Note: the PDK is modified. The flow below ran on ASAP7 with modified .lib files, in which the cells' delays, pin capacitances and power were randomly rescaled. The results are therefore not those of the original ASAP7. The other PDK files (.lef, .gds, wire RC) are unchanged.

`src/rtl/bus_pkg.sv`:
```
// Shared definitions for the two-master system bus arbiter: region map,
// chip-enable bit positions, error read data and arbiter state encoding.
package bus_pkg;

  // Each region spans two consecutive ADDR[31:28] nibbles.
  localparam logic [3:0] NIB_ROM   = 4'h0;
  localparam logic [3:0] NIB_SRAM  = 4'h2;
  localparam logic [3:0] NIB_UART  = 4'h4;
  localparam logic [3:0] NIB_TIMER = 4'h6;
  localparam logic [3:0] NIB_GPIO  = 4'h8;

  localparam int unsigned CE_ROM   = 0;
  localparam int unsigned CE_SRAM  = 1;
  localparam int unsigned CE_UART  = 2;
  localparam int unsigned CE_TIMER = 3;
  localparam int unsigned CE_GPIO  = 4;

  localparam logic [31:0] ERR_RDATA_DEFAULT = 32'hDEAD_BEEF;

  localparam logic [0:0] ST_IDLE = 1'b0;
  localparam logic [0:0] ST_OWN  = 1'b1;

endpackage

```
`src/rtl/bus_arbiter_if.sv`:
```
// Master-side and slave-side signals of the shared bus arbiter.
interface bus_arbiter_if;

  logic        i_M0_REQ,   i_M1_REQ;
  logic [31:0] i_M0_ADDR,  i_M1_ADDR;
  logic [31:0] i_M0_WDATA, i_M1_WDATA;
  logic        i_M0_WE,    i_M1_WE;
  logic        i_M0_RE,    i_M1_RE;
  logic [1:0]  i_M0_HB,    i_M1_HB;
  logic [31:0] o_M0_RDATA, o_M1_RDATA;
  logic        o_M0_GNT,   o_M1_GNT;
  logic        o_M0_ERR,   o_M1_ERR;

  logic        o_BUS_REQ;
  logic [31:0] o_BUS_ADDR;
  logic [31:0] o_BUS_WDATA;
  logic        o_BUS_WE,   o_BUS_RE;
  logic [1:0]  o_BUS_HB;
  logic [7:0]  o_BUS_CE;
  logic [31:0] i_BUS_RDATA;
  logic        i_BUS_GNT;

  logic        o_OWNER;
  logic        o_BUSY;

  // Arbiter view.
  modport slave (
    input  i_M0_REQ, i_M1_REQ, i_M0_ADDR, i_M1_ADDR, i_M0_WDATA, i_M1_WDATA,
           i_M0_WE, i_M1_WE, i_M0_RE, i_M1_RE, i_M0_HB, i_M1_HB,
           i_BUS_RDATA, i_BUS_GNT,
    output o_M0_RDATA, o_M1_RDATA, o_M0_GNT, o_M1_GNT, o_M0_ERR, o_M1_ERR,
           o_BUS_REQ, o_BUS_ADDR, o_BUS_WDATA, o_BUS_WE, o_BUS_RE, o_BUS_HB,
           o_BUS_CE, o_OWNER, o_BUSY
  );

  // Environment view: masters plus slaves driving the arbiter.
  modport master (
    output i_M0_REQ, i_M1_REQ, i_M0_ADDR, i_M1_ADDR, i_M0_WDATA, i_M1_WDATA,
           i_M0_WE, i_M1_WE, i_M0_RE, i_M1_RE, i_M0_HB, i_M1_HB,
           i_BUS_RDATA, i_BUS_GNT,
    input  o_M0_RDATA, o_M1_RDATA, o_M0_GNT, o_M1_GNT, o_M0_ERR, o_M1_ERR,
           o_BUS_REQ, o_BUS_ADDR, o_BUS_WDATA, o_BUS_WE, o_BUS_RE, o_BUS_HB,
           o_BUS_CE, o_OWNER, o_BUSY
  );

endinterface

```
`src/rtl/bus_ce_decode.sv`:
```
// Combinational region decode: ADDR[31:28] to one-hot slave chip enable.
module bus_ce_decode
  import bus_pkg::*;
(
  input  logic [3:0] nib_i,
  output logic [7:0] ce_o
);

  always_comb begin
    ce_o = '0;
    case (nib_i[3:1])
      NIB_ROM[3:1]:   ce_o[CE_ROM]   = 1'b1;
      NIB_SRAM[3:1]:  ce_o[CE_SRAM]  = 1'b1;
      NIB_UART[3:1]:  ce_o[CE_UART]  = 1'b1;
      NIB_TIMER[3:1]: ce_o[CE_TIMER] = 1'b1;
      NIB_GPIO[3:1]:  ce_o[CE_GPIO]  = 1'b1;
      default:        ce_o = '0;
    endcase
  end

endmodule

```
`src/rtl/bus_arbiter.sv`:
```
// Two-master round-robin bus arbiter with chip-enable decode, unmapped-address
// error and transaction timeout watchdog.
module bus_arbiter
  import bus_pkg::*;
#(
  parameter int unsigned TIMEOUT   = 256,
  parameter logic [31:0] ERR_RDATA = ERR_RDATA_DEFAULT,
  parameter int unsigned CNT_W     = $clog2(TIMEOUT + 1)
) (
  input  logic         i_CLK,
  input  logic         i_RST,
  bus_arbiter_if.slave bus
);

  logic [0:0]       state_q, state_d;
  logic             owner_q, owner_d;
  logic             rr_q, rr_d;
  logic [CNT_W-1:0] cnt_q, cnt_d;

  logic        own;
  logic        sel_req, sel_we, sel_re;
  logic [31:0] sel_addr, sel_wdata;
  logic [1:0]  sel_hb;
  logic [7:0]  ce;
  logic        active, unmapped, timeout, err, done;
  logic [31:0] rdata;

  assign own = (state_q == ST_OWN);

  always_comb begin
    if (owner_q) begin
      sel_req   = bus.i_M1_REQ;
      sel_addr  = bus.i_M1_ADDR;
      sel_wdata = bus.i_M1_WDATA;
      sel_we    = bus.i_M1_WE;
      sel_re    = bus.i_M1_RE;
      sel_hb    = bus.i_M1_HB;
    end else begin
      sel_req   = bus.i_M0_REQ;
      sel_addr  = bus.i_M0_ADDR;
      sel_wdata = bus.i_M0_WDATA;
      sel_we    = bus.i_M0_WE;
      sel_re    = bus.i_M0_RE;
      sel_hb    = bus.i_M0_HB;
    end
  end

  bus_ce_decode u_ce_decode (
    .nib_i (sel_addr[31:28]),
    .ce_o  (ce)
  );

  // A slave grant beats the watchdog; an unmapped address has no slave to grant.
  assign active   = own && sel_req;
  assign unmapped = active && (cnt_q == '0) && (ce == '0);
  assign timeout  = active && (cnt_q == CNT_W'(TIMEOUT - 1)) && !bus.i_BUS_GNT;
  assign err      = unmapped || timeout;
  assign done     = err || (active && bus.i_BUS_GNT);
  assign rdata    = err ? ERR_RDATA : bus.i_BUS_RDATA;

  assign bus.o_M0_GNT   = done && !owner_q;
  assign bus.o_M1_GNT   = done && owner_q;
  assign bus.o_M0_ERR   = err && !owner_q;
  assign bus.o_M1_ERR   = err && owner_q;
  assign bus.o_M0_RDATA = (done && !owner_q) ? rdata : '0;
  assign bus.o_M1_RDATA = (done && owner_q) ? rdata : '0;

  assign bus.o_BUS_REQ   = active && !err;
  assign bus.o_BUS_ADDR  = active ? {4'h0, sel_addr[27:0]} : '0;
  assign bus.o_BUS_WDATA = active ? sel_wdata : '0;
  assign bus.o_BUS_WE    = active && sel_we;
  assign bus.o_BUS_RE    = active && sel_re;
  assign bus.o_BUS_HB    = active ? sel_hb : '0;
  assign bus.o_BUS_CE    = active ? ce : '0;
  assign bus.o_OWNER     = own && owner_q;
  assign bus.o_BUSY      = own;

  always_comb begin
    state_d = state_q;
    owner_d = owner_q;
    rr_d    = rr_q;
    cnt_d   = cnt_q;
    case (state_q)
      ST_IDLE: begin
        cnt_d = '0;
        if (bus.i_M0_REQ || bus.i_M1_REQ) begin
          state_d = ST_OWN;
          owner_d = (bus.i_M0_REQ && bus.i_M1_REQ) ? rr_q : bus.i_M1_REQ;
        end
      end
      ST_OWN: begin
        if (done || !sel_req) begin
          state_d = ST_IDLE;
          rr_d    = ~owner_q;
          cnt_d   = '0;
        end else begin
          cnt_d = cnt_q + 1'b1;
        end
      end
      default: state_d = ST_IDLE;
    endcase
  end

  always_ff @(posedge i_CLK or posedge i_RST) begin
    if (i_RST) begin
      state_q <= ST_IDLE;
      owner_q <= 1'b0;
      rr_q    <= 1'b0;
      cnt_q   <= '0;
    end else begin
      state_q <= state_d;
      owner_q <= owner_d;
      rr_q    <= rr_d;
      cnt_q   <= cnt_d;
    end
  end

endmodule

```
`src/flat_wrapper.sv`:
```
// flat-port wrapper written by rule: the top's interface ports become plain ports
module bus_arbiter_flat import bus_pkg::*;
#(
  parameter int unsigned TIMEOUT   = 256,
  parameter logic [31:0] ERR_RDATA = ERR_RDATA_DEFAULT,
  parameter int unsigned CNT_W     = $clog2(TIMEOUT + 1)
)
  (i_CLK, i_RST, bus_i_M0_REQ, bus_i_M1_REQ, bus_i_M0_ADDR, bus_i_M1_ADDR, bus_i_M0_WDATA, bus_i_M1_WDATA, bus_i_M0_WE, bus_i_M1_WE, bus_i_M0_RE, bus_i_M1_RE, bus_i_M0_HB, bus_i_M1_HB, bus_i_BUS_RDATA, bus_i_BUS_GNT, bus_o_M0_RDATA, bus_o_M1_RDATA, bus_o_M0_GNT, bus_o_M1_GNT, bus_o_M0_ERR, bus_o_M1_ERR, bus_o_BUS_REQ, bus_o_BUS_ADDR, bus_o_BUS_WDATA, bus_o_BUS_WE, bus_o_BUS_RE, bus_o_BUS_HB, bus_o_BUS_CE, bus_o_OWNER, bus_o_BUSY);
  bus_arbiter_if bus_i ();
  input  logic i_CLK;
  input  logic i_RST;
  input wire logic [$bits(bus_i.i_M0_REQ)-1:0] bus_i_M0_REQ;
  input wire logic [$bits(bus_i.i_M1_REQ)-1:0] bus_i_M1_REQ;
  input wire logic [$bits(bus_i.i_M0_ADDR)-1:0] bus_i_M0_ADDR;
  input wire logic [$bits(bus_i.i_M1_ADDR)-1:0] bus_i_M1_ADDR;
  input wire logic [$bits(bus_i.i_M0_WDATA)-1:0] bus_i_M0_WDATA;
  input wire logic [$bits(bus_i.i_M1_WDATA)-1:0] bus_i_M1_WDATA;
  input wire logic [$bits(bus_i.i_M0_WE)-1:0] bus_i_M0_WE;
  input wire logic [$bits(bus_i.i_M1_WE)-1:0] bus_i_M1_WE;
  input wire logic [$bits(bus_i.i_M0_RE)-1:0] bus_i_M0_RE;
  input wire logic [$bits(bus_i.i_M1_RE)-1:0] bus_i_M1_RE;
  input wire logic [$bits(bus_i.i_M0_HB)-1:0] bus_i_M0_HB;
  input wire logic [$bits(bus_i.i_M1_HB)-1:0] bus_i_M1_HB;
  input wire logic [$bits(bus_i.i_BUS_RDATA)-1:0] bus_i_BUS_RDATA;
  input wire logic [$bits(bus_i.i_BUS_GNT)-1:0] bus_i_BUS_GNT;
  output wire logic [$bits(bus_i.o_M0_RDATA)-1:0] bus_o_M0_RDATA;
  output wire logic [$bits(bus_i.o_M1_RDATA)-1:0] bus_o_M1_RDATA;
  output wire logic [$bits(bus_i.o_M0_GNT)-1:0] bus_o_M0_GNT;
  output wire logic [$bits(bus_i.o_M1_GNT)-1:0] bus_o_M1_GNT;
  output wire logic [$bits(bus_i.o_M0_ERR)-1:0] bus_o_M0_ERR;
  output wire logic [$bits(bus_i.o_M1_ERR)-1:0] bus_o_M1_ERR;
  output wire logic [$bits(bus_i.o_BUS_REQ)-1:0] bus_o_BUS_REQ;
  output wire logic [$bits(bus_i.o_BUS_ADDR)-1:0] bus_o_BUS_ADDR;
  output wire logic [$bits(bus_i.o_BUS_WDATA)-1:0] bus_o_BUS_WDATA;
  output wire logic [$bits(bus_i.o_BUS_WE)-1:0] bus_o_BUS_WE;
  output wire logic [$bits(bus_i.o_BUS_RE)-1:0] bus_o_BUS_RE;
  output wire logic [$bits(bus_i.o_BUS_HB)-1:0] bus_o_BUS_HB;
  output wire logic [$bits(bus_i.o_BUS_CE)-1:0] bus_o_BUS_CE;
  output wire logic [$bits(bus_i.o_OWNER)-1:0] bus_o_OWNER;
  output wire logic [$bits(bus_i.o_BUSY)-1:0] bus_o_BUSY;
  assign bus_i.i_M0_REQ = bus_i_M0_REQ;
  assign bus_i.i_M1_REQ = bus_i_M1_REQ;
  assign bus_i.i_M0_ADDR = bus_i_M0_ADDR;
  assign bus_i.i_M1_ADDR = bus_i_M1_ADDR;
  assign bus_i.i_M0_WDATA = bus_i_M0_WDATA;
  assign bus_i.i_M1_WDATA = bus_i_M1_WDATA;
  assign bus_i.i_M0_WE = bus_i_M0_WE;
  assign bus_i.i_M1_WE = bus_i_M1_WE;
  assign bus_i.i_M0_RE = bus_i_M0_RE;
  assign bus_i.i_M1_RE = bus_i_M1_RE;
  assign bus_i.i_M0_HB = bus_i_M0_HB;
  assign bus_i.i_M1_HB = bus_i_M1_HB;
  assign bus_i.i_BUS_RDATA = bus_i_BUS_RDATA;
  assign bus_i.i_BUS_GNT = bus_i_BUS_GNT;
  assign bus_o_M0_RDATA = bus_i.o_M0_RDATA;
  assign bus_o_M1_RDATA = bus_i.o_M1_RDATA;
  assign bus_o_M0_GNT = bus_i.o_M0_GNT;
  assign bus_o_M1_GNT = bus_i.o_M1_GNT;
  assign bus_o_M0_ERR = bus_i.o_M0_ERR;
  assign bus_o_M1_ERR = bus_i.o_M1_ERR;
  assign bus_o_BUS_REQ = bus_i.o_BUS_REQ;
  assign bus_o_BUS_ADDR = bus_i.o_BUS_ADDR;
  assign bus_o_BUS_WDATA = bus_i.o_BUS_WDATA;
  assign bus_o_BUS_WE = bus_i.o_BUS_WE;
  assign bus_o_BUS_RE = bus_i.o_BUS_RE;
  assign bus_o_BUS_HB = bus_i.o_BUS_HB;
  assign bus_o_BUS_CE = bus_i.o_BUS_CE;
  assign bus_o_OWNER = bus_i.o_OWNER;
  assign bus_o_BUSY = bus_i.o_BUSY;
  bus_arbiter #(.TIMEOUT(TIMEOUT), .ERR_RDATA(ERR_RDATA), .CNT_W(CNT_W)) u_core (.i_CLK(i_CLK), .i_RST(i_RST), .bus(bus_i));
endmodule
```
`config.mk`:
```
export PLATFORM = asap7
export DESIGN_NAME = bus_arbiter_flat
export DESIGN_NICKNAME = d
export VERILOG_FILES = /design/src/rtl/bus_pkg.sv /design/src/rtl/bus_arbiter_if.sv /design/src/rtl/bus_ce_decode.sv /design/src/rtl/bus_arbiter.sv /design/src/flat_wrapper.sv
export SDC_FILE = /design/constraint.sdc
export NUM_CORES = 1
export LEC_CHECK = 0
export BUFFER_PORTS_ARGS = -buffer_cell BUFx2_ASAP7_75t_R
export CORE_ASPECT_RATIO = 0.8
export CORE_UTILIZATION = 29
export CORNER = TC
export CTS_CLUSTER_SIZE = 16
export DETAILED_ROUTE_END_ITERATION = 7
export PLACE_DENSITY_LB_ADDON = 0.1
export SLEW_MARGIN = 10
export SYNTH_ARGS = -nofsm -noshare
export SYNTH_HDL_FRONTEND = slang
export SYNTH_HIERARCHICAL = 1
export SYNTH_MINIMUM_KEEP_SIZE = 0
export SYNTH_SLANG_ARGS = --single-unit
export TC_NLDM_LIB_FILES = /design/modified/asap7sc7p5t_AO_RVT_TT_nldm_211120.lib /design/modified/asap7sc7p5t_INVBUF_RVT_TT_nldm_220122.lib /design/modified/asap7sc7p5t_OA_RVT_TT_nldm_211120.lib /design/modified/asap7sc7p5t_SIMPLE_RVT_TT_nldm_211120.lib /design/modified/asap7sc7p5t_SEQ_RVT_TT_nldm_220123.lib
```
`constraint.sdc`:
```
# times in ps, capacitances in fF
create_clock -name i_CLK -period 279 [get_ports i_CLK]
set_clock_uncertainty 15 [all_clocks]
set_input_delay 27.9 -clock i_CLK [delete_from_list [all_inputs] [get_ports i_CLK]]
set_output_delay 27.9 -clock i_CLK [all_outputs]
set_load 2 [all_outputs]
```
`asap7_excerpts/config.mk`:
```
# Some lines of asap7/config.mk
# A value set with ?= is a default, which the design's own settings replace.
export DONT_USE_CELLS          = *x1p*_ASAP7* *xp*_ASAP7*
export DONT_USE_CELLS          += SDF* ICG*
export IO_PLACER_H             ?= M4
export IO_PLACER_V             ?= M5
export PLACE_DENSITY ?= 0.60
export MIN_ROUTING_LAYER       ?= M2
export MIN_CLK_ROUTING_LAYER   ?= M4
export MAX_ROUTING_LAYER       ?= M7
```
`asap7_excerpts/tech.lef`:
```
# Some lines of asap7/lef/asap7_tech_1x_201209.lef
LAYER M2
  TYPE ROUTING ;
  DIRECTION HORIZONTAL ;
  WIDTH 0.018 ;
  PITCH 0.045 0.036 ;
END M2
LAYER M3
  TYPE ROUTING ;
  DIRECTION VERTICAL ;
  PITCH 0.036 ;
  WIDTH 0.018 ;
END M3
LAYER M4
  TYPE ROUTING ;
  DIRECTION HORIZONTAL ;
  PITCH 0.048 ;
  WIDTH 0.024 ;
END M4
LAYER M5
  TYPE ROUTING ;
  DIRECTION VERTICAL ;
  PITCH 0.048 ;
  WIDTH 0.024 ;
END M5
LAYER M6
  TYPE ROUTING ;
  DIRECTION HORIZONTAL ;
  PITCH 0.064 ;
  WIDTH 0.032 ;
END M6
LAYER M7
  TYPE ROUTING ;
  DIRECTION VERTICAL ;
  PITCH 0.064 ;
  WIDTH 0.032 ;
  TYPE ROUTING ;
  DIRECTION VERTICAL ;
END M7
# Some lines of asap7/lef/asap7sc7p5t_28_R_1x_220121a.lef
SITE asap7sc7p5t
  CLASS CORE ;
  SIZE 0.054 BY 0.270 ;
END asap7sc7p5t
```
`asap7_excerpts/setRC.tcl`:
```
# Some lines of asap7/setRC.tcl
# kohm/um and fF/um, for estimates until the routed wires are extracted.
set_layer_rc -layer M2 -resistance 4.62311E-02 -capacitance 1.84542E-01
set_layer_rc -layer M3 -resistance 3.63251E-02 -capacitance 1.53955E-01
set_layer_rc -layer M4 -resistance 2.03083E-02 -capacitance 1.89434E-01
set_layer_rc -layer M5 -resistance 1.93005E-02 -capacitance 1.71593E-01
set_layer_rc -layer M6 -resistance 1.18619E-02 -capacitance 1.76146E-01
set_layer_rc -layer M7 -resistance 1.25311E-02 -capacitance 1.47030E-01
set_wire_rc -signal -resistance 3.23151E-02 -capacitance 1.73323E-01
set_wire_rc -clock -resistance 5.13971E-02 -capacitance 1.44549E-01
```
`asap7_excerpts/modified/cells.lib`:
```
/* modified .lib: these are not the original PDK's values */
/* An excerpt, not the whole library; the values are the modified ones that the flow read. Cells:
   for some kinds of gate, the type with the most total area after synthesis. Some cells of the
   worst setup path after synthesis are included. Delay tables are given for some arcs of that path,
   cut to the rows and columns near its slews and loads. Where several tables fit an arc's edges,
   the slowest sets its delay; tables that set no delay on this path are left out. The other tables
   are samples, cut to their first index points. Units and nominal conditions, the same in each
   file, are given once. Other cells, attributes and tables are omitted. */
/* /design/modified/asap7sc7p5t_AO_RVT_TT_nldm_211120.lib (modified) */
library (asap7sc7p5t_AO_RVT_TT_nldm_211120) {
  delay_model : table_lookup;
  capacitive_load_unit (1,ff);
  leakage_power_unit : "1pW";
  time_unit : "1ps";
  voltage_unit : "1V";
  nom_voltage : 0.7;
  lu_table_template (delay_template_7x7_x1) {
    variable_1 : input_net_transition;
    variable_2 : total_output_net_capacitance;
  }
  power_lut_template (power_template_7x7_x1) {
    variable_1 : input_transition_time;
    variable_2 : total_output_net_capacitance;
  }
  cell (AO21x1_ASAP7_75t_R) {
    area : 0.08748;
    leakage_power () {
      value : 157.733;
    }
    pin (Y) {
      direction : output;
      function : "(A1 * A2) + (B)";
      timing () {
        related_pin : "B";
        timing_sense : positive_unate;
        timing_type : combinational;
        when : "(!A1 * A2)";
        cell_rise (delay_template_7x7_x1) {
          index_1 ("5, 10, 20");
          index_2 ("0.72, 1.44, 2.88, 5.76");
          values ( \
            "7.70078, 9.42822, 12.6977, 19.1033", \
            "8.68818, 10.419, 13.6963, 20.1079", \
            "10.3505, 12.0865, 15.3705, 21.796" \
          );
        }
      }
      internal_power () {
        related_pin : "B";
        when : "(!A1 * !A2)";
        rise_power (power_template_7x7_x1) {
          index_1 ("5, 10");
          index_2 ("0.72, 1.44, 2.88");
          values ( \
            "0.110168, 0.114587, 0.118205", \
            "0.105634, 0.109803, 0.113554" \
          );
        }
      }
    }
    pin (A1) {
      direction : input;
      capacitance : 0.594947;
      rise_capacitance : 0.594947;
      fall_capacitance : 0.585803;
    }
    pin (A2) {
      direction : input;
      capacitance : 0.609921;
      rise_capacitance : 0.609921;
      fall_capacitance : 0.609483;
    }
    pin (B) {
      direction : input;
      capacitance : 0.610689;
      rise_capacitance : 0.604026;
      fall_capacitance : 0.610689;
    }
  }
}
/* /design/modified/asap7sc7p5t_INVBUF_RVT_TT_nldm_220122.lib (modified) */
library (asap7sc7p5t_INVBUF_RVT_TT_nldm_211120) {
  lu_table_template (delay_template_7x7_x1) {
    variable_1 : input_net_transition;
    variable_2 : total_output_net_capacitance;
  }
  cell (BUFx2_ASAP7_75t_R) {
    area : 0.0729;
    leakage_power () {
      value : 246.931;
    }
    pin (Y) {
      direction : output;
      function : "A";
    }
    pin (A) {
      direction : input;
      capacitance : 0.619764;
      rise_capacitance : 0.619764;
      fall_capacitance : 0.619707;
    }
  }
  cell (BUFx6f_ASAP7_75t_R) {
    area : 0.1458;
    pin (Y) {
      direction : output;
      function : "A";
      timing () {
        related_pin : "A";
        timing_sense : positive_unate;
        timing_type : combinational;
        cell_rise (delay_template_7x7_x1) {
          index_1 ("5, 10, 20, 40");
          index_2 ("5.76, 11.52, 23.04");
          values ( \
            "9.06851, 11.3223, 15.5344", \
            "9.98329, 12.2403, 16.452", \
            "11.7301, 13.9777, 18.1857", \
            "14.4111, 16.6834, 20.9124" \
          );
        }
      }
    }
    pin (A) {
      direction : input;
      capacitance : 1.39533;
      rise_capacitance : 1.39396;
      fall_capacitance : 1.39533;
    }
  }
  cell (INVx1_ASAP7_75t_R) {
    area : 0.04374;
    leakage_power () {
      value : 51.6704;
    }
    pin (Y) {
      direction : output;
      function : "!A";
      timing () {
        related_pin : "A";
        timing_sense : negative_unate;
        timing_type : combinational;
        cell_fall (delay_template_7x7_x1) {
          index_1 ("5, 10, 20");
          index_2 ("0.72, 1.44");
          values ( \
            "3.72321, 5.20566", \
            "4.78207, 6.29895", \
            "6.26578, 8.29207" \
          );
        }
      }
    }
    pin (A) {
      direction : input;
      capacitance : 0.731515;
      rise_capacitance : 0.731515;
      fall_capacitance : 0.731183;
    }
  }
}
/* /design/modified/asap7sc7p5t_OA_RVT_TT_nldm_211120.lib (modified) */
library (asap7sc7p5t_OA_RVT_TT_nldm_211120) {
  lu_table_template (delay_template_7x7_x1) {
    variable_1 : input_net_transition;
    variable_2 : total_output_net_capacitance;
  }
  cell (OA211x2_ASAP7_75t_R) {
    area : 0.11664;
    leakage_power () {
      value : 331.152;
    }
    pin (Y) {
      direction : output;
      function : "(A1 * B * C) + (A2 * B * C)";
    }
    pin (A1) {
      direction : input;
      capacitance : 0.556425;
      rise_capacitance : 0.55076;
      fall_capacitance : 0.556425;
    }
    pin (A2) {
      direction : input;
      capacitance : 0.589275;
      rise_capacitance : 0.588982;
      fall_capacitance : 0.589275;
    }
    pin (B) {
      direction : input;
      capacitance : 0.448946;
      rise_capacitance : 0.448946;
      fall_capacitance : 0.441806;
    }
    pin (C) {
      direction : input;
      capacitance : 0.461078;
      rise_capacitance : 0.461078;
      fall_capacitance : 0.451276;
    }
  }
  cell (OAI22x1_ASAP7_75t_R) {
    area : 0.1458;
    pin (Y) {
      direction : output;
      function : "(!A1 * !A2) + (!B1 * !B2)";
      timing () {
        related_pin : "A1";
        timing_sense : negative_unate;
        timing_type : combinational;
        when : "(!A2 * B1 * !B2)";
        cell_rise (delay_template_7x7_x1) {
          index_1 ("10, 20");
          index_2 ("1.44, 2.88");
          values ( \
            "8.42966, 11.804", \
            "9.91087, 13.304" \
          );
        }
      }
    }
    pin (A1) {
      direction : input;
      capacitance : 1.22011;
      rise_capacitance : 1.20181;
      fall_capacitance : 1.22011;
    }
    pin (A2) {
      direction : input;
      capacitance : 1.37735;
      rise_capacitance : 1.37735;
      fall_capacitance : 1.37517;
    }
    pin (B1) {
      direction : input;
      capacitance : 1.11577;
      rise_capacitance : 1.11386;
      fall_capacitance : 1.11577;
    }
    pin (B2) {
      direction : input;
      capacitance : 1.27884;
      rise_capacitance : 1.27884;
      fall_capacitance : 1.26118;
    }
  }
}
/* /design/modified/asap7sc7p5t_SIMPLE_RVT_TT_nldm_211120.lib (modified) */
library (asap7sc7p5t_SIMPLE_RVT_TT_nldm_211120) {
  lu_table_template (delay_template_7x7_x1) {
    variable_1 : input_net_transition;
    variable_2 : total_output_net_capacitance;
  }
  power_lut_template (power_template_7x7_x1) {
    variable_1 : input_transition_time;
    variable_2 : total_output_net_capacitance;
  }
  cell (AND2x2_ASAP7_75t_R) {
    area : 0.08748;
    pin (Y) {
      direction : output;
      function : "(A * B)";
      timing () {
        related_pin : "A";
        timing_sense : positive_unate;
        timing_type : combinational;
        cell_rise (delay_template_7x7_x1) {
          index_1 ("10, 20, 40");
          index_2 ("1.44, 2.88");
          values ( \
            "10.4223, 12.226", \
            "11.5879, 13.3885", \
            "13.5043, 15.3349" \
          );
        }
      }
    }
    pin (A) {
      direction : input;
      capacitance : 0.410827;
      rise_capacitance : 0.410827;
      fall_capacitance : 0.399588;
    }
    pin (B) {
      direction : input;
      capacitance : 0.447374;
      rise_capacitance : 0.447121;
      fall_capacitance : 0.447374;
    }
  }
  cell (AND3x1_ASAP7_75t_R) {
    area : 0.08748;
    leakage_power () {
      value : 127.965;
    }
    pin (Y) {
      direction : output;
      function : "(A * B * C)";
      internal_power () {
        related_pin : "C";
        rise_power (power_template_7x7_x1) {
          index_1 ("5, 10, 20");
          index_2 ("0.72, 1.44");
          values ( \
            "0.117303, 0.12242", \
            "0.113445, 0.118328", \
            "0.107759, 0.112188" \
          );
        }
      }
    }
    pin (A) {
      direction : input;
      capacitance : 0.501292;
      rise_capacitance : 0.500737;
      fall_capacitance : 0.501292;
    }
    pin (B) {
      direction : input;
      capacitance : 0.470063;
      rise_capacitance : 0.470063;
      fall_capacitance : 0.459936;
    }
    pin (C) {
      direction : input;
      capacitance : 0.469446;
      rise_capacitance : 0.469446;
      fall_capacitance : 0.458385;
    }
  }
  cell (NAND2x1_ASAP7_75t_R) {
    area : 0.08748;
    leakage_power () {
      value : 187.945;
    }
    pin (Y) {
      direction : output;
      function : "(!A) + (!B)";
      timing () {
        related_pin : "A";
        timing_sense : negative_unate;
        timing_type : combinational;
        cell_rise (delay_template_7x7_x1) {
          index_1 ("5, 10");
          index_2 ("0.72, 1.44");
          values ( \
            "8.40545, 10.8065", \
            "9.79493, 12.2747" \
          );
        }
      }
    }
    pin (A) {
      direction : input;
      capacitance : 1.0694;
      rise_capacitance : 1.0694;
      fall_capacitance : 1.03029;
    }
    pin (B) {
      direction : input;
      capacitance : 1.06956;
      rise_capacitance : 1.06795;
      fall_capacitance : 1.06956;
    }
  }
  cell (NOR2x1_ASAP7_75t_R) {
    area : 0.08748;
    leakage_power () {
      value : 105.861;
    }
    pin (Y) {
      direction : output;
      function : "(!A * !B)";
      timing () {
        related_pin : "A";
        timing_sense : negative_unate;
        timing_type : combinational;
        cell_rise (delay_template_7x7_x1) {
          index_1 ("5, 10");
          index_2 ("0.72, 1.44");
          values ( \
            "4.93795, 6.43068", \
            "5.73794, 7.24246" \
          );
        }
      }
    }
    pin (A) {
      direction : input;
      capacitance : 0.921251;
      rise_capacitance : 0.886644;
      fall_capacitance : 0.921251;
    }
    pin (B) {
      direction : input;
      capacitance : 0.935806;
      rise_capacitance : 0.935806;
      fall_capacitance : 0.933533;
    }
  }
  cell (OR3x1_ASAP7_75t_R) {
    area : 0.08748;
    leakage_power () {
      value : 156.083;
    }
    pin (Y) {
      direction : output;
      function : "(A) + (B) + (C)";
    }
    pin (A) {
      direction : input;
      capacitance : 0.567849;
      rise_capacitance : 0.567849;
      fall_capacitance : 0.565836;
    }
    pin (B) {
      direction : input;
      capacitance : 0.53094;
      rise_capacitance : 0.520073;
      fall_capacitance : 0.53094;
    }
    pin (C) {
      direction : input;
      capacitance : 0.531214;
      rise_capacitance : 0.519334;
      fall_capacitance : 0.531214;
    }
  }
  cell (OR5x1_ASAP7_75t_R) {
    area : 0.11664;
    pin (Y) {
      direction : output;
      function : "(A) + (B) + (C) + (D) + (E)";
      timing () {
        related_pin : "E";
        timing_sense : positive_unate;
        timing_type : combinational;
        cell_fall (delay_template_7x7_x1) {
          index_1 ("5, 10");
          index_2 ("1.44, 2.88, 5.76");
          values ( \
            "30.4913, 34.9102, 42.1481", \
            "31.1411, 35.5855, 42.8208" \
          );
        }
      }
    }
    pin (A) {
      direction : input;
      capacitance : 0.495995;
      rise_capacitance : 0.495995;
      fall_capacitance : 0.494685;
    }
    pin (B) {
      direction : input;
      capacitance : 0.45088;
      rise_capacitance : 0.43983;
      fall_capacitance : 0.45088;
    }
    pin (C) {
      direction : input;
      capacitance : 0.449286;
      rise_capacitance : 0.437918;
      fall_capacitance : 0.449286;
    }
    pin (D) {
      direction : input;
      capacitance : 0.449891;
      rise_capacitance : 0.438759;
      fall_capacitance : 0.449891;
    }
    pin (E) {
      direction : input;
      capacitance : 0.485706;
      rise_capacitance : 0.473769;
      fall_capacitance : 0.485706;
    }
  }
  cell (TIELOx1_ASAP7_75t_R) {
    area : 0.04374;
    leakage_power () {
      value : 2.36749;
    }
    pin (L) {
      direction : output;
      function : "0";
    }
  }
  cell (XOR2x2_ASAP7_75t_R) {
    area : 0.16038;
    leakage_power () {
      value : 500.127;
    }
    pin (Y) {
      direction : output;
      function : "(A * !B) + (!A * B)";
      timing () {
        related_pin : "A";
        timing_sense : positive_unate;
        timing_type : combinational;
        when : "!B";
        cell_rise (delay_template_7x7_x1) {
          index_1 ("5, 10, 20");
          index_2 ("1.44, 2.88");
          values ( \
            "21.0536, 24.6241", \
            "22.1561, 25.7242", \
            "24.2004, 27.7519" \
          );
        }
      }
    }
    pin (A) {
      direction : input;
      capacitance : 0.801128;
      rise_capacitance : 0.730058;
      fall_capacitance : 0.801128;
    }
    pin (B) {
      direction : input;
      capacitance : 0.845667;
      rise_capacitance : 0.845667;
      fall_capacitance : 0.838973;
    }
  }
}
/* /design/modified/asap7sc7p5t_SEQ_RVT_TT_nldm_220123.lib (modified) */
library (asap7sc7p5t_SEQ_RVT_TT_nldm_220123) {
  lu_table_template (delay_template_7x7) {
    variable_1 : input_net_transition;
    variable_2 : total_output_net_capacitance;
  }
  power_lut_template (passive_power_template_7x1) {
    variable_1 : input_transition_time;
  }
  cell (DFFASRHQNx1_ASAP7_75t_R) {
    area : 0.37908;
    leakage_power () {
      value : 565.568;
    }
    pin (QN) {
      direction : output;
      function : "IQN";
      timing () {
        related_pin : "CLK";
        timing_sense : non_unate;
        timing_type : rising_edge;
        cell_rise (delay_template_7x7) {
          index_1 ("5, 10, 20");
          index_2 ("0.72, 1.44");
          values ( \
            "35.3873, 38.9661", \
            "36.5774, 40.155", \
            "38.8926, 42.4821" \
          );
        }
      }
    }
    pin (CLK) {
      direction : input;
      capacitance : 0.45827;
      rise_capacitance : 0.45827;
      fall_capacitance : 0.456485;
      internal_power () {
        when : "(!D * !RESETN * !SETN * !QN)";
        rise_power (passive_power_template_7x1) {
          index_1 ("5, 10");
          values ( \
            "0.280365, 0.277313" \
          );
        }
      }
    }
    pin (D) {
      direction : input;
      capacitance : 0.556062;
      rise_capacitance : 0.556062;
      fall_capacitance : 0.553167;
    }
    pin (RESETN) {
      direction : input;
      capacitance : 0.732392;
      rise_capacitance : 0.732392;
      fall_capacitance : 0.729951;
    }
    pin (SETN) {
      direction : input;
      capacitance : 1.06866;
      rise_capacitance : 1.06647;
      fall_capacitance : 1.06866;
    }
    ff (IQN,IQNN) {
      clear : "!SETN";
      clocked_on : "CLK";
      next_state : "!D";
      preset : "!RESETN";
    }
  }
}
```
# results with the modified .lib
Use of the excerpt's cells after synthesis
cells by type
  library cell                   count  total area (µm²)
  AND3x1                         84     7.348
  AND2x2                         83     7.261
  AO21x1                         82     7.173
  DFFASRHQNx1                    12     4.549
  BUFx2                          47     3.426
  BUFx6f                         4      0.583
  NAND2x1                        6      0.525
  XOR2x2                         3      0.481
  OR3x1                          5      0.437
  INVx1                          8      0.350
  OA211x2                        2      0.233
  OAI22x1                        1      0.146
  OR5x1                          1      0.117
  NOR2x1                         1      0.087
  TIELOx1                        2      0.087
  types not in the excerpt (13)  69     7.407
  all cells                      410    40.212

Worst setup path after synthesis, arc by arc
OpenSTA, ideal clock, no wires.

launch
  kind = register to output
  clock arrival at the launching flip-flop = 0.0 ps

arc by arc
  library cell  arc      transitions  input slew (ps)  fanout  load capacitance (fF)  arc delay (ps)  arrival at the output (ps)
  DFFASRHQNx1   CLK->QN  rise->rise   0.0              1       0.62                   33.7            33.7
  BUFx2         A->Y     rise->rise   12.5             10      6.89                   16.7            50.4
  BUFx2         A->Y     rise->rise   17.9             10      4.62                   15.1            65.4
  BUFx2         A->Y     rise->rise   12.8             10      5.66                   15.4            80.8
  AND2x2        A->Y     rise->rise   15.1             1       0.60                   10.0            90.8
  AO21x1        B->Y     rise->rise   4.2              4       2.30                   11.2            102.0
  INVx1         A->Y     rise->fall   13.6             2       1.00                   6.0             108.0
  AND3x1        A->Y     fall->fall   6.4              2       0.99                   7.7             115.7
  OR4x1         C->Y     fall->fall   5.0              1       0.49                   21.1            136.8
  OR5x1         E->Y     fall->fall   7.5              2       1.75                   31.8            168.6
  OAI22x1       A1->Y    fall->rise   14.5             3       2.25                   11.0            179.6
  AND4x1        C->Y     rise->rise   18.7             1       1.39                   17.8            197.4
  BUFx6f        A->Y     rise->rise   10.4             8       7.74                   10.8            208.2
  BUFx6f        A->Y     rise->rise   8.3              10      6.05                   9.8             218.0
  AO21x2        B->Y     rise->rise   7.0              1       2.00                   9.9             227.9

end of the path
  arrival = 227.9 ps
  data required time = 236.1 ps
  slack = 8.2 ps

# results with the modified .lib
==> key figures <==
Worst setup path
  • Critical path, cell by cell: BUFx3, AND2x2, AO21x1, AND3x1, OR4x1, OR5x1, OAI22x1, AND4x2, BUFx6f, AO21x2, BUFx3
  • Sort of element at the start of the critical path: register
  • Critical Path Most Common Cell: BUFx3_ASAP7_75t_R
  • Capturing element type of the critical path: output pin
  • Slowest Stage Delay on Critical Path: 38 ps
  • CP Class: register to output pin
  • Maximum net fanout on the critical path: 7
  • Arrival time at the worst endpoint: 234 ps
  • Slowest stage cell on the critical path: DFFASRHQNx1_ASAP7_75t_R
  • Data required time at the worst endpoint: 236 ps

Drt
  • Detail-routed via count per cell: 6.57
  • Final routed wirelength across all metal layers: 1690 um
  • Routed wirelength normalized by instance count: 2.15 um
  • Post-route DRC: 0
  • Post-detailed-route count of antenna-violating nets: 0
  • Via count: 5165
  • Drt pass-1 iters: 3
  • Number of DRC violations after detailed-routing iteration 0: 171

Finish
  • Fill cell count: 787
  • Most common library cell in the layout ignoring fill and taps: BUFx2_ASAP7_75t_R
  • Final antenna diode count: 0
  • Area delta synth->final: 62.7%
  • Number of nets at the end of the flow: 884
  • Post-route cell area: 65.1 sq um
  • Most frequent cells in the layout: BUFx2_ASAP7_75t_R (256), AND3x1_ASAP7_75t_R (84), AND2x2_ASAP7_75t_R (82)
  • Share of cells above drive strength 1: 66.5%

Floorplanning
  • Total die area: 189 sq um
  • Die Ht: 12.5 um
  • Die width: 15.1 um
  • Number of I/O pins: 320
  • Initial cell density of the core: 29.9%
  • Core footprint: 134 sq um
  • Std-Cell Rows: 38

Outcome
  • Result of the run: finished, violations left
  • Failing checks: hold timing

Placed design
  • Number of port buffers: 310
  • HPWL after detailed placement: 1350 um
  • Placed inst area: 62.3 sq um
  • GP Congestion: 0.557

Timing
  • Time the final worst path needs with I/O delays and setup: 277 ps
  • Remaining max-slew budget at the tightest pin: 62.8%
  • Worst hold slack across all endpoints: -0.279 ps
  • Final Hold Viols: 1
  • Max Clk Rate: 3610 MHz
  • Slew of the pin with the lowest slew margin: 119 ps
  • Number of setup violations in the final report: 0
  • Final worst-path cycle share: 99.2%
  • Setup repair after global routing missed its margin: yes
  • Final Slew Violations: 0

Synth
  • Post-synth design cell area: 40.0 sq um
  • Syn Area/Cell: 0.0981 sq um
  • Warning count from the yosys run: 34
  • Instance count of the mapped netlist: 408

Power
  • Clock share of power: 4.3%
  • Power share of the combinational group: 89.4%
  • Switching power as a share of total power: 47.9%
  • Post-route total power: 0.913 mW
  • Power per standard cell area: 14000 nW/um^2
  • Leakage power figure: 115 nW
  • Internal power: 0.475 mW
  • Max VDD drop: 3230 uV
  • Switching power summed over all nets: 0.438 mW
  • Part of the total power dissipated in sequential elements: 6.2%

Global route
  • M2 usage in global routing: 21.2%
  • Global Route M3 Usage: 18.0%
  • Aggregate global routing overflow: 0
  • Global routing usage on M4: 5.63%
  • Vias in the first global route: 4840
  • Global-route wire length before repair: 2450 um
  • Total GRT Usage: 9.85%
  • Global-route layer with the greatest usage: M2
  • Maximum number of pins on one net before global-route repair: 77

Clock tree
  • Hold-fix buffers at CTS: 0
  • Root Buffer: BUFx4_ASAP7_75t_R
  • Number of buffers on the longest clock path: 2
  • TritonCTS buffer count: 3
  • Worst-Skew Late Latency: 25 ps
  • Clk slew on worst S/H paths: 10 ps
  • CTS H-tree depth: 1
  • Clock sink count: 12
  • Clock tree from TritonCTS: done

Worst hold path
  • Worst hold-check path type: input port to async pin

Job
  • Number of max-capacitance violations reported: 0
critical path: cells and delay by family, from the launching register on:
family	cells	cell delay (ps)
compound gates	3	36
buf+inv	3	34
flops	1	38
simple gates	5	96
through the flow:
step	setup WS [ps]	setup TNS [ps]	instances	util (%)
finish	2.17	0	786	48.6
global route	-4.43	-133	786	48.6
CTS	1.58	0	776	47.0
detailed placement	8.86	0	770	46.5
global placement	10.5	0	770	46.5
floorplan	8.22	0	424	-
flip-flops by register name (all words and copies together) (netlist names):
signal             count
u_core/owner_q         1
u_core/rr_q            1
u_core/bus.o_BUSY      1
u_core/cnt_q           9
layer usage:
layer,vias up,wire length [um]
M3,461,687
M2,2538,596
M5,0,141
M6,0,0
M7,-,0
M4,161,267
M1,2005,-
layout make-up:
type | count | area (sq um) | area share (%)
multi-input cells | 330 | 30.4 | 46.7
repair buffers | 335 | 26.2 | 40.2
flip-flops and latches | 12 | 4.55 | 6.98
well taps | 76 | 2.22 | 3.40
tie cells | 19 | 0.831 | 1.28
inverters | 10 | 0.496 | 0.761
clock buffers | 4 | 0.481 | 0.739
path summary, 6_finish.rpt:
kind	depth (start not counted)	slack, ps	end	startpoint
setup / recovery	11	2	bus_o_M1_RDATA[23]	u_core/owner_q$_DFFE_PP0P_
max in group asynchronous	2	237	u_core/rr_q$_DFFE_PP0P_	i_RST
setup reg to reg	11	58	u_core/rr_q$_DFFE_PP0P_	u_core/owner_q$_DFFE_PP0P_
min in group i_CLK	2	2	u_core/owner_q$_DFFE_PP0P_	bus_i_M1_REQ
hold reg to reg	2	32	u_core/cnt_q[5]$_DFF_PP0_	u_core/cnt_q[5]$_DFF_PP0_
hold / removal	2	-0.3	u_core/cnt_q[5]$_DFF_PP0_	i_RST
repair_timing:
item	4_1_cts	5_1_grt
gates resized for setup	0	75
setup buffers	2	4
cloned	0	6
endpoints found under the setup margin	69	48
pin swaps	1	12
power groups by stage:
stage          logic (mW)  registers (mW)  clock network [mW]
4_1_cts             0.801          0.0569              0.0403
3_3_place_gp        0.783          0.0625                   0
6_report            0.816          0.0570              0.0396
3_5_place_dp        0.788          0.0626                   0
2_1_floorplan       0.644          0.0560                   0
5_1_grt             0.857          0.0575              0.0418
(Power assumes the default switching activity.)
